## config.mk

```make
export PLATFORM = asap7
export DESIGN_NAME = hier_path_decoder
export DESIGN_NICKNAME = d
export VERILOG_FILES = /design/src/rtl/hier_path_decoder.sv
export SDC_FILE = /design/constraint.sdc
export NUM_CORES = 1
export LEC_CHECK = 0
export ABC_AREA = 0
export BUFFER_PORTS_ARGS = -buffer_cell BUFx4_ASAP7_75t_R
export CORE_UTILIZATION = 41
export CORNER = TC
export DETAILED_ROUTE_END_ITERATION = 10
export PLACE_DENSITY_LB_ADDON = 0.1
export SLEW_MARGIN = 25
export SYNTH_ARGS = -nofsm -noshare
export SYNTH_HDL_FRONTEND = slang
export SYNTH_SLANG_ARGS = --single-unit
```

## constraint.sdc

```tcl
# times in ps, capacitances in fF
create_clock -name clk -period 301 [get_ports clk]
set_clock_uncertainty 10 [all_clocks]
set_input_delay 45.15 -clock clk [delete_from_list [all_inputs] [get_ports clk]]
set_output_delay 45.15 -clock clk [all_outputs]
set_load 2 [all_outputs]
```

## src/rtl/hier_path_decoder.sv

```systemverilog
// Hierarchical path decoder: matches a digit-per-level instance path against this node's
// compiled-in path and one-hot selects the child named by the final digit.
// Optional idle timeout in RECV/DRAIN is enabled by defining HIER_PATH_DEC_TIMEOUT_EN.
module hier_path_decoder #(
  parameter int unsigned DEPTH = 20,
  parameter int unsigned FANOUT = 10,
  parameter logic [4*(DEPTH-1)-1:0] MY_PATH = 76'h3200000000000000000,
  parameter int unsigned TIMEOUT = 255
) (
  input  logic              clk,
  input  logic              rst,
  input  logic              in_valid,
  output logic              in_ready,
  input  logic [3:0]        in_digit,
  input  logic              in_last,
  output logic              resp_valid,
  input  logic              resp_ready,
  output logic              resp_hit,
  output logic              resp_err,
  output logic [FANOUT-1:0] resp_sel
);

  typedef enum logic [1:0] {StIdle, StRecv, StDrain, StResp} state_e;

  localparam logic [4:0]        LastIdx = 5'(DEPTH - 1);
  localparam logic [FANOUT-1:0] SelOne  = FANOUT'(1);

  state_e            state_q, state_d;
  logic [4:0]        idx_q, idx_d;
  logic              err_q, err_d;
  logic              miss_q, miss_d;
  logic              in_ready_q, in_ready_d;
  logic              resp_valid_q, resp_valid_d;
  logic              resp_hit_q, resp_hit_d;
  logic              resp_err_q, resp_err_d;
  logic [FANOUT-1:0] resp_sel_q, resp_sel_d;

  logic       accept;
  logic       timeout_hit;
  logic [3:0] exp_digit;
  logic       digit_bad, is_short, is_long, is_miss;
  logic       err_n, miss_n;

  assign accept = in_valid && in_ready_q;

  // Expected digit for the current level; levels past the path read as 0 and are never compared.
  assign exp_digit = 4'(MY_PATH >> (4 * 32'(idx_q)));

  assign digit_bad = 32'(in_digit) >= FANOUT;
  assign is_short  = in_last && (idx_q < LastIdx);
  assign is_long   = !in_last && (idx_q == LastIdx);
  assign is_miss   = (idx_q < LastIdx) && (in_digit != exp_digit);
  assign err_n     = err_q | digit_bad | is_short | is_long;
  assign miss_n    = miss_q | is_miss;

`ifdef HIER_PATH_DEC_TIMEOUT_EN
  localparam int unsigned CntW = (TIMEOUT > 1) ? $clog2(TIMEOUT + 1) : 1;

  logic [CntW-1:0] idle_cnt_q, idle_cnt_d;

  always_comb begin
    idle_cnt_d  = '0;
    timeout_hit = 1'b0;
    if ((state_q == StRecv || state_q == StDrain) && !accept) begin
      if (32'(idle_cnt_q) + 32'd1 >= TIMEOUT) begin
        timeout_hit = 1'b1;
      end else begin
        idle_cnt_d = idle_cnt_q + 1'b1;
      end
    end
  end

  always_ff @(posedge clk or posedge rst) begin
    if (rst) begin
      idle_cnt_q <= '0;
    end else begin
      idle_cnt_q <= idle_cnt_d;
    end
  end
`else
  assign timeout_hit = 1'b0;
`endif

  always_comb begin
    state_d      = state_q;
    idx_d        = idx_q;
    err_d        = err_q;
    miss_d       = miss_q;
    in_ready_d   = in_ready_q;
    resp_valid_d = resp_valid_q;
    resp_hit_d   = resp_hit_q;
    resp_err_d   = resp_err_q;
    resp_sel_d   = resp_sel_q;

    unique case (state_q)
      StIdle, StRecv, StDrain: begin
        if (accept) begin
          err_d  = err_n;
          miss_d = miss_n;
          if (in_last) begin
            state_d      = StResp;
            in_ready_d   = 1'b0;
            resp_valid_d = 1'b1;
            resp_err_d   = err_n;
            resp_hit_d   = !err_n && !miss_n;
            resp_sel_d   = (!err_n && !miss_n) ? (SelOne << in_digit) : '0;
          end else begin
            // Saturate so an over-long frame in DRAIN cannot wrap back into range.
            idx_d   = (idx_q == 5'h1f) ? idx_q : idx_q + 5'd1;
            state_d = (err_n || miss_n) ? StDrain : StRecv;
          end
        end else if (timeout_hit) begin
          state_d      = StResp;
          in_ready_d   = 1'b0;
          resp_valid_d = 1'b1;
          resp_err_d   = 1'b1;
          resp_hit_d   = 1'b0;
          resp_sel_d   = '0;
        end
      end
      StResp: begin
        if (resp_ready) begin
          state_d      = StIdle;
          in_ready_d   = 1'b1;
          resp_valid_d = 1'b0;
          resp_hit_d   = 1'b0;
          resp_err_d   = 1'b0;
          resp_sel_d   = '0;
          idx_d        = '0;
          err_d        = 1'b0;
          miss_d       = 1'b0;
        end
      end
      default: begin
        state_d = StIdle;
      end
    endcase
  end

  always_ff @(posedge clk or posedge rst) begin
    if (rst) begin
      state_q      <= StIdle;
      idx_q        <= '0;
      err_q        <= 1'b0;
      miss_q       <= 1'b0;
      in_ready_q   <= 1'b1;
      resp_valid_q <= 1'b0;
      resp_hit_q   <= 1'b0;
      resp_err_q   <= 1'b0;
      resp_sel_q   <= '0;
    end else begin
      state_q      <= state_d;
      idx_q        <= idx_d;
      err_q        <= err_d;
      miss_q       <= miss_d;
      in_ready_q   <= in_ready_d;
      resp_valid_q <= resp_valid_d;
      resp_hit_q   <= resp_hit_d;
      resp_err_q   <= resp_err_d;
      resp_sel_q   <= resp_sel_d;
    end
  end

  assign in_ready   = in_ready_q;
  assign resp_valid = resp_valid_q;
  assign resp_hit   = resp_hit_q;
  assign resp_err   = resp_err_q;
  assign resp_sel   = resp_sel_q;

endmodule

```

; ---- After elaboration in Yosys (flattened, before gate mapping)
; Index checks and enable logic that the tools add are counted.
[op_classes]
shift = 2
n_bitwise = 4
add_sub_neg = 1
n_lt_le_gt_ge = 2
n_reduce_logical = 14
muxes = 33
eq_ne = 11
[ops]
columns = operator, n
row1 = "right shift 74 x 7 -> 4 bit, first input constant", 1
row2 = 2-to-1 mux 10 bit, 4
row3 = 2-to-1 mux 5 bit, 4
row4 = one-hot mux 10 bit (2 select lines), 1
row5 = 2-to-1 mux 1 bit, 12
row6 = one-hot mux 1 bit (2 select lines), 6
row7 = "== test 5 bit, second input constant", 2
row8 = "inequality test 2 bit, second input constant", 5
row9 = one-hot mux 5 bit (2 select lines), 1
row10 = "left shift 1 x 4 -> 10 bit, first input constant", 1
row11 = 2-to-1 mux 2 bit, 4
row12 = "adder 5 x 1 -> 5 bit, second input constant", 1
row13 = logical AND 1 bit, 5
row14 = "< comparator 5 bit, second input constant", 1
row15 = "== test 2 bit, second input constant", 2
row16 = "greater-or-equal comparator 4 bit, second input constant", 1
row17 = inequality test 4 bit, 1
row18 = bitwise OR 1 bit, 4
row19 = one-hot mux 2 bit (2 select lines), 1
row20 = AND reduction 4 bit, 1
row21 = logical NOT 1 bit, 3
row22 = AND reduction 3 bit, 1
row23 = OR reduction 3 bit, 1
row24 = "== test 2 x 1 -> 1 bit, second input constant", 1
row25 = other kinds (3), 3
[word_totals]
register_bits = 23
input_bits = 9
output_inout_bits = 14
word_cells = 76

; ---- Logic depth before layout (Yosys ltp)
; Gate-level depths: netlist of run 1.
[depth]
depth_word = 10
ltp_mapped = 7
ltp_nobuf = 5

; ---- Worst setup path before layout of run 1
; No wires, ideal clock.
[synth_timing]
path_type = flip-flop to flip-flop
from = register state_q[0]
to = register idx_q[3]
period_less_slack_ps = 289.7
arrival_ps = 255.0
required_ps = 266.3
path_slack_ps = 11.3
setup_time_ps = 24.7
path_stages_with_launch = 8
path_buffers = 2
path_cell_list = DFFASRHQNx1 NOR2x1 OR3x1 BUFx2 OA21x2 BUFx2 OR3x1 AOI21x1
[synth_via]
elab_chain_cells = 4
word_cells_on_any_way = 11
cone_classes = eq/ne (7) / mux (1) / reduce/logical (3)
[synth_rtl]
columns = element, line_no
row1 = start: declaration, 28  ; state_e state_q, state_d;
row2 = start signal: assignment, 142  ; state_q <= StIdle;
row3 = start signal: assignment, 152  ; state_q <= state_d;
row4 = "== test 2 x 1 -> 1 bit, or another cell as far along", 95  ; unique case (state_q)
row5 = OR reduction 3 bit, 95
row6 = inequality test 2 bit (no source line), --
row7 = AND reduction 4 bit (no source line), --
row8 = end signal: assignment, 153  ; idx_q <= idx_d;
row9 = end: declaration, 29  ; logic [4:0] idx_q, idx_d;
; Several ways; a longest one is shown, not always the timed one.
; A chain may end at the register's enable or synchronous reset.

; ---- Worst setup path after layout of run 1
[layout_timing]
from = register idx_q[0]
to = register resp_err_q, in the netlist resp_err
[layout_via]
elab_chain_cells = 7
word_cells_on_any_way = 9
cone_classes = order compare (1) / eq/ne (1) / mux (3) / bitwise (2) / reduce/logical (2)
[layout_rtl]
columns = element, line_no
row1 = < comparator 5 bit, 50  ; assign is_short = in_last && (idx_q < LastIdx);
row2 = logical AND 1 bit, 50
row3 = bitwise OR 1 bit, 53  ; assign err_n = err_q | digit_bad | is_short | is_long;
row4 = bitwise OR 1 bit *, 53
row5 = 2-to-1 mux 1 bit *, 100  ; if (in_last) begin
row6 = 2-to-1 mux 1 bit *, 97  ; if (accept) begin
row7 = one-hot mux 1 bit (2 select lines) *, 95
row8 = end signal: assignment, 159  ; resp_err_q <= resp_err_d;
row9 = end: declaration, 35  ; logic resp_err_q, resp_err_d;
; Every way passes the cells marked *; elsewhere a longest branch is shown, timed or not. The select of a mux whose other input is x is not followed.

==> impl_metrics.env, run 1 <==
export IMPL_crit_chain="OR2x6, OR4x1, OA211x2, BUFx3, OAI22x1"
export IMPL_cts_made_buffers=3
export IMPL_drt_initial_drc_count=10
export IMPL_end_kind="register"
export IMPL_comb_power_share_pct=50.7
export IMPL_start_kind="register"
export IMPL_required_ps=322
export IMPL_layout_drive_gt1_share_pct=30.3
export IMPL_post_synth_main_area_contributors="DFFASRHQNx1 43%, NOR2x1 8.2%, AO21x1 5.6%"
export IMPL_layout_cells_non_filler=251
export IMPL_finalSetupViolations=0
export IMPL_yosysTopAreaCellShare_pct=43.1
export IMPL_grt_use_m4_pct=2.14
export IMPL_power_static_leakage_nw=19.5
export IMPL_synth_area_um2=20.2
export IMPL_post_cts_resize_count=0
export IMPL_root_buffer="BUFx2"
export IMPL_dp_hpwl_um=307
export IMPL_yosys_top_cell_by_area="DFFASRHQNx1"
export IMPL_cp_slowest_stage_delay_ps=88
export IMPL_drt_total_wl_um=386
export IMPL_wl_per_cell_um=1.54
export IMPL_quantity_of_hold_fixing_buffers_added_after_cts=0
export IMPL_seqPwrFrac_pct=34.4
export IMPL_die_h_um=9.02
export IMPL_number_of_i_o_port_buffers=22
export IMPL_final_nets=211
export IMPL_grt_pass1_wl_um=667
export IMPL_synth_sequential_area_ratio_pct=43.1
export IMPL_initial_core_util_pct=43.0
export IMPL_timing_critical_path_buf_inv=1
export IMPL_globalRouteOverflowTotal=0
export IMPL_post_synth_num_cell_types=29
export IMPL_finalSetupTns_ps=0
export IMPL_layout_cells_most_common_list="23 x INVx1, 23 x DFFASRHQNx1, 23 x TIEHIx1"
export IMPL_die_area_um2=81.4
export IMPL_grt_busiest_layer="M2"
export IMPL_first_pass_iters=3
export IMPL_use_m3_pct=13.4
export IMPL_cellInternalPower_mw=0.208
export IMPL_vias=1484
export IMPL_finalWeightedCongestion=0.514
export IMPL_syn_to_final_growth_pct=26.2
export IMPL_ir_drop_uv=3130
export IMPL_report_final_slew_viol_count=0
export IMPL_relSlewSlack_pct=70.3
export IMPL_synth_async_sr_flop_share_pct=100
export IMPL_maximum_number_of_pins_on_one_net_before_global_route_repair=15
export IMPL_ff2ff_path_depth=5
export IMPL_die_x_um=9.02
export IMPL_clockPowerShare_pct=14.9
export IMPL_grt_setup_unrepaired="no"
export IMPL_swShare_pct=41.1
export IMPL_outcome="finished, final reports clean"
export IMPL_r2r_setup_slack_ps=8
export IMPL_r2r_start="idx_q[0]"
export IMPL_capturing_point_of_the_worst_reg2reg_path="resp_err"
export IMPL_finalCritPeriodShare_pct=97.4
export IMPL_fmax_ghz=3.41
export IMPL_via_per_inst=5.91
export IMPL_power_density_nw_per_um2=13800
export IMPL_cp_max_fo=13
export IMPL_finalHoldViolations=0
export IMPL_cts_max_level=1
export IMPL_grt_total_usage_pct=6.48
export IMPL_worstHoldPathType="input port to async pin"
export IMPL_m2_usage_pct=14.3
export IMPL_drc_errors_left=0
export IMPL_ys_ff_latch=23
export IMPL_finalWorstPathRequiredPeriod_ps=293
export IMPL_synth_ff_type="DFFASRHQNx1"
export IMPL_synthesis_instances=149
export IMPL_first_global_vias=1415
export IMPL_insertion_delay_ps=50
export IMPL_placed_cells_incl_taps=247
export IMPL_warnings_synthesis=1
export IMPL_ant_nets=0
export IMPL_cts_sinks=23
export IMPL_io_pins=23
export IMPL_net_load_switching_power_mw=0.145
export IMPL_synthesis_area_per_instance_um2=0.136
export IMPL_tritoncts_clock_tree="built"
export IMPL_post_cts_repair_setup_buffers=0
export IMPL_diodes=0
export IMPL_maxcap_viol_count=0
export IMPL_max_slew_worst_pin_slew_ps=95.1
export IMPL_fp_coreArea_um2=47.0
export IMPL_criticalPathCategory="register to register"
export IMPL_cp_arrival_ps=315
export IMPL_cts_reportedPaths_clkPinSlew_ps=42
export IMPL_cp_top_family="flip-flops"
export IMPL_cpMaxStageDelayCell="DFFASRHQNx1"
export IMPL_num_rows=25
export IMPL_maximum_number_of_buffers_from_clock_root_to_sink=2
## registers in the layout (all words and copies together) (netlist names)
| register | flops |
|---|---|
| resp_hit | 1 |
| err_q | 1 |
| idx_q | 5 |
| resp_err | 1 |
| in_ready | 1 |
| resp_sel | 10 |
| miss_q | 1 |
| state_q | 2 |
| resp_valid | 1 |
## synth_stat cells, types with 2 or more instances
| cell type | count |
|---|---|
| NOR2x1 | 19 |
| AO21x1 | 13 |
| DFFASRHQNx1 | 23 |
| XNOR2x2 | 2 |
| OA21x2 | 7 |
| AND5x1 | 6 |
| AND4x1 | 6 |
| OAI22x1 | 3 |
| AO32x1 | 3 |
| NAND2x1 | 3 |
| AND2x2 | 8 |
| OR2x6 | 2 |
| OR3x1 | 6 |
| INVx1 | 23 |
| OAI21x1 | 3 |
| OR4x1 | 4 |
| BUFx6f | 4 |
| BUFx2 | 3 |
## per-layer routing
layer	up-vias	routed length [um]
M6	0	0
M2	813	144
M1	584	-
M7	-	0
M4	14	35
M5	0	12
M3	73	193
## power by group through the flow
stage | Sequential (mW) | Combinational (mW) | Clock [mW]
2_1_floorplan | 0.118 | 0.151 | 0
3_5_place_dp | 0.124 | 0.179 | 0
6_report | 0.121 | 0.179 | 0.0528
5_1_grt | 0.124 | 0.187 | 0.0554
3_3_place_gp | 0.124 | 0.176 | 0
4_1_cts | 0.122 | 0.179 | 0.0533
## cell families after synthesis
logic type                share of synthesized area [%]
DFF                                                43.1
AOI/OAI and AO/OA                                  17.9
other                                             0.216
xor gates and xnor gates                           2.45
buffers and inverters                              9.66
and+or+nand+nor                                    26.7
## worst max path at each step
stage	start	endpoint	slack, ps	cells past startpoint
floorplan	state_q[0]	idx_q[3]	11	7
global placement	idx_q[0]	resp_err	13	5
detailed placement	idx_q[0]	resp_err	11	5
CTS	idx_q[0]	resp_err	10	5
global route	idx_q[0]	resp_err	2	5
finish	idx_q[0]	resp_err	8	5
## stage by stage
stage / cell area (um^2) / utilization [%] / setup WS, ps / power, mW / hold slack [ps]
detailed placement: 25.1 / 53.4 / 10.6 / 0.303 / 47.7
CTS: 25.5 / 54.3 / 10.1 / 0.354 / 3.83
finish: 25.5 / 54.3 / 7.80 / 0.353 / 5.89
global route: 25.5 / 54.3 / 2.48 / 0.366 / 5.12
global placement: 25.1 / 53.4 / 13.3 / 0.299 / 47.7
floorplan: 21.2 / - / 11.3 / 0.269 / 45.2
## final cells by class
type,count,area (um^2)
multi-input cells,93,9.51
inverters,24,1.06
tie cells,23,1.01
clock buffers,4,0.423
repair buffers,34,3.35
flip-flops and latches,23,8.72
fillers,277,21.5
well taps,50,1.46
Power figures use the tool's default switching activity.
==> inputs of run 2 (changes only) <==
SETUP_SLACK_MARGIN = 30.0   (was not set)
==> run 2 against run 1 <==
Against the previous run: clock power is essentially flat; sequential cell count is the same; register-to-register slack gained 8 ps; worst hold slack gained 8.9 ps; wire length grew 2.3%; cell area grew 3.0%; via count grew 2.1%; sequential share of layout area shrank 1.0 points; die area is the same; power grew 3.5%; count of clock-buffer cells in the layout is the same; largest cell class unchanged.
==> impl_metrics.env, run 2 (same netlist as run 1, synthesis figures left out) <==
export IMPL_max_slew_worst_pin_slew_ps=131
export IMPL_diodes=0
export IMPL_crit_chain="XNOR2x1, OR3x1, XNOR2x2, AO32x1, BUFx6f, AO32x1"
export IMPL_finalWorstPathRequiredPeriod_ps=285
export IMPL_power_density_nw_per_um2=13900
export IMPL_drc_errors_left=0
export IMPL_r2r_setup_slack_ps=16
export IMPL_die_h_um=9.02
export IMPL_die_x_um=9.02
export IMPL_cp_max_fo=7
export IMPL_fill_cell_instance_count_of_the_final_layout=269
export IMPL_report_final_slew_viol_count=0
export IMPL_maximum_number_of_buffers_from_clock_root_to_sink=2
export IMPL_cp_top_family="flip-flops"
export IMPL_swShare_pct=40.4
export IMPL_grt_total_usage_pct=6.49
export IMPL_number_of_i_o_port_buffers=22
export IMPL_finalHoldViolations=0
export IMPL_cts_max_level=1
export IMPL_start_kind="register"
export IMPL_hold_path_endpoint="resp_valid"
export IMPL_wl_per_cell_um=1.55
export IMPL_seqPwrFrac_pct=32.4
export IMPL_dp_hpwl_um=288
export IMPL_cellInternalPower_mw=0.218
export IMPL_drt_total_wl_um=395
export IMPL_required_ps=324
export IMPL_vias=1515
export IMPL_finalSetupViolations=0
export IMPL_cts_reportedPaths_clkPinSlew_ps=40
export IMPL_cp_arrival_ps=309
export IMPL_first_global_vias=1466
export IMPL_worst_hold_slack_ps=14.8
export IMPL_cp_slowest_stage_delay_ps=88
export IMPL_maxcap_viol_count=0
export IMPL_layout_cells_non_filler=255
export IMPL_layout_cells_most_common_list="23 x INVx1, 23 x DFFASRHQNx1, 23 x TIEHIx1"
export IMPL_placed_cells_incl_taps=244
export IMPL_preCtsSetupSlack_ps=7.16
export IMPL_insertion_delay_ps=49
export IMPL_drt_initial_drc_count=16
export IMPL_worst_setup_path_startpoint="idx_q[1]"
export IMPL_fp_coreArea_um2=47.0
export IMPL_via_per_inst=5.94
export IMPL_hold_start="resp_ready"
export IMPL_layout_drive_gt1_share_pct=32.7
export IMPL_clockPowerShare_pct=14.4
export IMPL_num_rows=25
export IMPL_root_buffer="BUFx2"
export IMPL_maximum_number_of_pins_on_one_net_before_global_route_repair=16
export IMPL_finalCritPeriodShare_pct=94.8
export IMPL_outcome="finished, final reports clean"
export IMPL_globalRouteOverflowTotal=0
export IMPL_criticalPathCategory="register to register"
export IMPL_syn_to_final_growth_pct=30.1
export IMPL_capturing_point_of_the_worst_reg2reg_path="resp_hit"
export IMPL_net_load_switching_power_mw=0.148
export IMPL_final_nets=215
export IMPL_initial_core_util_pct=43.0
export IMPL_end_kind="register"
export IMPL_largest_reg_flops=10
export IMPL_ir_drop_uv=2340
export IMPL_ff2ff_path_depth=6
export IMPL_relSlewSlack_pct=59.1
export IMPL_worstHoldPathType="input port to register"
export IMPL_first_pass_iters=2
export IMPL_tritoncts_clock_tree="built"
export IMPL_cts_made_buffers=3
export IMPL_ant_nets=0
export IMPL_cpMaxStageDelayCell="DFFASRHQNx1"
export IMPL_grt_setup_unrepaired="yes"
export IMPL_cts_sinks=23
export IMPL_grt_pass1_wl_um=661
export IMPL_worst_hold_stages=3
export IMPL_die_area_um2=81.4
export IMPL_timing_critical_path_mode_cell="AO32x1"
export IMPL_power_static_leakage_nw=20.7
export IMPL_r2r_start="idx_q[1]"
export IMPL_comb_power_share_pct=53.2
export IMPL_design_power_total_mw=0.366
export IMPL_finalSetupTns_ps=0
export IMPL_fmax_ghz=3.51
export IMPL_io_pins=23
export IMPL_timing_critical_path_buf_inv=1
export IMPL_finalWeightedCongestion=0.508
export IMPL_setup_slack_ps=15.7
-- run 2: cell types whose count changed in the layout (fill, tap and decap cells not counted), sizes merged --
cell / before / now
OA211: 1 / 2
BUF: 38 / 41
-- run 2: final cells by class --
type	count	area (um^2)	share of cell area [%]
repair buffers	37	3.67	14.0
well taps	50	1.46	5.54
tie cells	23	1.01	3.82
flip-flops and latches	23	8.72	33.1
inverters	24	1.06	4.05
clock buffers	4	0.423	1.61
multi-input cells	94	9.96	37.9
-- run 2: power by group through the flow --
| stage | logic (mW) | clock network (mW) | registers (mW) |
|---|---|---|---|
| finish | 0.195 | 0.0527 | 0.118 |
| global placement | 0.171 | 0 | 0.125 |
| floorplan | 0.159 | 0 | 0.118 |
| global route | 0.203 | 0.0567 | 0.120 |
| detailed placement | 0.173 | 0 | 0.126 |
| CTS | 0.195 | 0.0537 | 0.118 |
-- run 2: per-stage QoR --
stage / area [um^2] / util, %
finish: 26.3 / 55.9
global route: 26.3 / 55.9
CTS: 26.2 / 55.8
detailed placement: 25.1 / 53.4
global placement: 25.1 / 53.4
floorplan: 21.6 / -
-- run 2: worst reg2reg max path, stage by stage, from the launching register on --
cell	delay, ps
DFFASRHQNx1	88
XNOR2x1	31
OR3x1	31
XNOR2x2	29
AO32x1	30
BUFx6f	23
AO32x1	26
-- run 2: worst max-delay path by stage --
stage / endpoint / cells past startpoint
2_1_floorplan: idx_q[3] / 7
3_3_place_gp: state_q[1] / 5
3_5_place_dp: state_q[1] / 5
4_1_cts: resp_hit / 6
5_1_grt: miss_q / 6
6_report: resp_hit / 6
-- run 2: repair_timing --
item                                    CTS  global route
endpoints found under the setup margin   18            17
pin swaps                                14             6
gates cloned                              2             0
setup buffers                             4             1
resized for setup                         2             0
hold buffers                              0             0
-- run 2: metal layers --
metal	wire length (um)	GRT usage, %	vias up
M1	-	-	596
M2	154	14.0	830
M3	193	13.2	74
M4	33	2.29	15
M5	15	2.13	0
M6	0	0	0
M7	0	0	-
==> inputs of run 3 (changes only) <==
CORE_ASPECT_RATIO = 1.4   (was not set)
==> run 3 against run 2 <==
Against the previous run: sequential cell count stayed put; combinational power hardly changed; maximum frequency is 1.4% higher; final cell count is 5.9% higher; register-to-register slack better by 4 ps; sequential share of layout area is 0.65 points lower; first-iteration DRC count is 13% higher; non-clock buffer count is 5 higher; via count is 0.99% higher; cell area is 2.0% higher; wire length is 2.8% higher; critical path depth stayed put; largest cell class unchanged; largest power group unchanged; highest routed layer unchanged.
==> impl_metrics.env, run 3 (same netlist as run 1, synthesis figures left out) <==
export IMPL_outcome="finished, final reports clean"
export IMPL_layout_drive_gt1_share_pct=34.3
export IMPL_cp_top_family="flip-flops"
export IMPL_number_of_i_o_port_buffers=22
export IMPL_cp_arrival_ps=305
export IMPL_cpMaxStageDelayCell="DFFASRHQNx1"
export IMPL_quantity_of_hold_fixing_buffers_added_after_cts=0
export IMPL_max_slew_worst_pin_slew_ps=95.6
export IMPL_report_final_slew_viol_count=0
export IMPL_r2r_start="idx_q[0]"
export IMPL_cts_reportedPaths_clkPinSlew_ps=43
export IMPL_end_kind="register"
export IMPL_insertion_delay_ps=50
export IMPL_fin_util_pct=56.3
export IMPL_grt_setup_unrepaired="yes"
export IMPL_cp_slowest_stage_delay_ps=87
export IMPL_crit_chain="XNOR2x1, OR3x1, XNOR2x2, AO32x1, BUFx3, AO32x1"
export IMPL_drt_total_wl_um=406
export IMPL_vias=1530
export IMPL_cts_made_buffers=3
export IMPL_finalHoldViolations=0
export IMPL_finalWeightedCongestion=0.492
export IMPL_capturing_point_of_the_worst_reg2reg_path="state_q[0]"
export IMPL_post_cts_resize_count=0
export IMPL_relSlewSlack_pct=70.1
export IMPL_ant_nets=0
export IMPL_wl_per_cell_um=1.50
export IMPL_fp_coreArea_um2=47.7
export IMPL_power_static_leakage_nw=20.8
export IMPL_criticalPathCategory="register to register"
export IMPL_fmax_ghz=3.55
export IMPL_critical_path_cell_count=6
export IMPL_root_buffer="BUFx2"
export IMPL_largest_reg_flops=10
export IMPL_dp_hpwl_um=311
export IMPL_worst_setup_path_startpoint="idx_q[0]"
export IMPL_power_density_nw_per_um2=13800
export IMPL_drt_m2_wl_um=143
export IMPL_timing_critical_path_buf_inv=1
export IMPL_globalRouteOverflowTotal=0
export IMPL_finalWorstPathRequiredPeriod_ps=281
export IMPL_initial_core_util_pct=42.4
export IMPL_maximum_number_of_buffers_from_clock_root_to_sink=2
export IMPL_routed_wl_m3_um=223
export IMPL_maxcap_viol_count=0
export IMPL_route_m4_wl_um=26
export IMPL_cts_max_level=1
export IMPL_layout_cells_most_common_list="23 x INVx1, 23 x DFFASRHQNx1, 23 x TIEHIx1"
export IMPL_grt_total_usage_pct=6.36
export IMPL_r2r_setup_slack_ps=20
export IMPL_cts_sinks=23
export IMPL_grt_pass1_wl_um=662
export IMPL_diodes=0
export IMPL_timing_critical_path_mode_cell="AO32x1"
export IMPL_finalSetupViolations=0
export IMPL_drt_initial_drc_count=18
export IMPL_preCtsSetupSlack_ps=3.69
export IMPL_num_rows=30
export IMPL_drc_errors_left=0
export IMPL_die_area_um2=81.8
export IMPL_die_h_um=10.3
export IMPL_finalCritPeriodShare_pct=93.5
export IMPL_design_power_total_mw=0.371
export IMPL_maximum_number_of_pins_on_one_net_before_global_route_repair=14
export IMPL_required_ps=324
export IMPL_first_pass_iters=2
export IMPL_setup_slack_ps=19.6
export IMPL_timing_critical_path_to="state_q[0]"
export IMPL_via_per_inst=5.67
export IMPL_cp_max_fo=5
export IMPL_start_kind="register"
export IMPL_die_x_um=7.94
export IMPL_first_global_vias=1493
export IMPL_final_nets=220
export IMPL_io_pins=23
export IMPL_ir_drop_uv=4370
export IMPL_dr_top_layer="M5"
export IMPL_worstHoldPathType="input port to async pin"
export IMPL_tritoncts_clock_tree="built"
export IMPL_ff2ff_path_depth=6
export IMPL_syn_to_final_growth_pct=32.7
export IMPL_finalSetupTns_ps=0
==> run 3: layer usage <==
metal  global-route usage (%)  vias to the layer above
M1                          -                      605
M2                       12.5                      845
M3                       14.5                       65
M4                       1.48                       15
M5                       1.97                        0
M6                          0                        0
M7                          0                        -
==> run 3: how the worst min path moves through the flow <==
stage                        start  endpoint  slack [ps]  depth (start not counted)
final                          rst  resp_err           4                          2
after global placement    resp_err  resp_err          47                          1
after detailed placement  resp_err  resp_err          48                          1
after global routing           rst  resp_err           3                          2
after CTS                      rst  resp_err           5                          2
after floorplan           resp_err  resp_err          45                          1
==> run 3: where the power goes <==
part           leakage, nW  switching [mW]  internal (mW)  total, mW
Clock                0.512          0.0283         0.0242     0.0525
Sequential            3.55          0.0235         0.0969      0.120
Combinational         16.7          0.0968          0.101      0.198
==> run 3: final cells by class <==
type,instances,area (um^2)
tie,23,1.01
timing repair buffer,42,3.99
sequential,23,8.72
inverter,24,1.06
clock buffer,4,0.423
multi-input combinational,94,9.87
tap,60,1.75
fill,261,20.8
==> run 3: through the flow <==
step                      cells  area [um^2]  hold slack, ps
final                       270         26.8            3.91
after global routing        270         26.8            2.98
after CTS                   266         26.5            4.53
after detailed placement    256         25.5            48.1
after global placement      256         25.5            47.5
after floorplan             171         21.6            45.2
==> run 3: timing repair <==
action | 4_1_cts | 5_1_grt
setup endpoints to repair | 18 | 18
gates cloned | 1 | 0
setup buffers | 5 | 4
pin swaps | 2 | 2
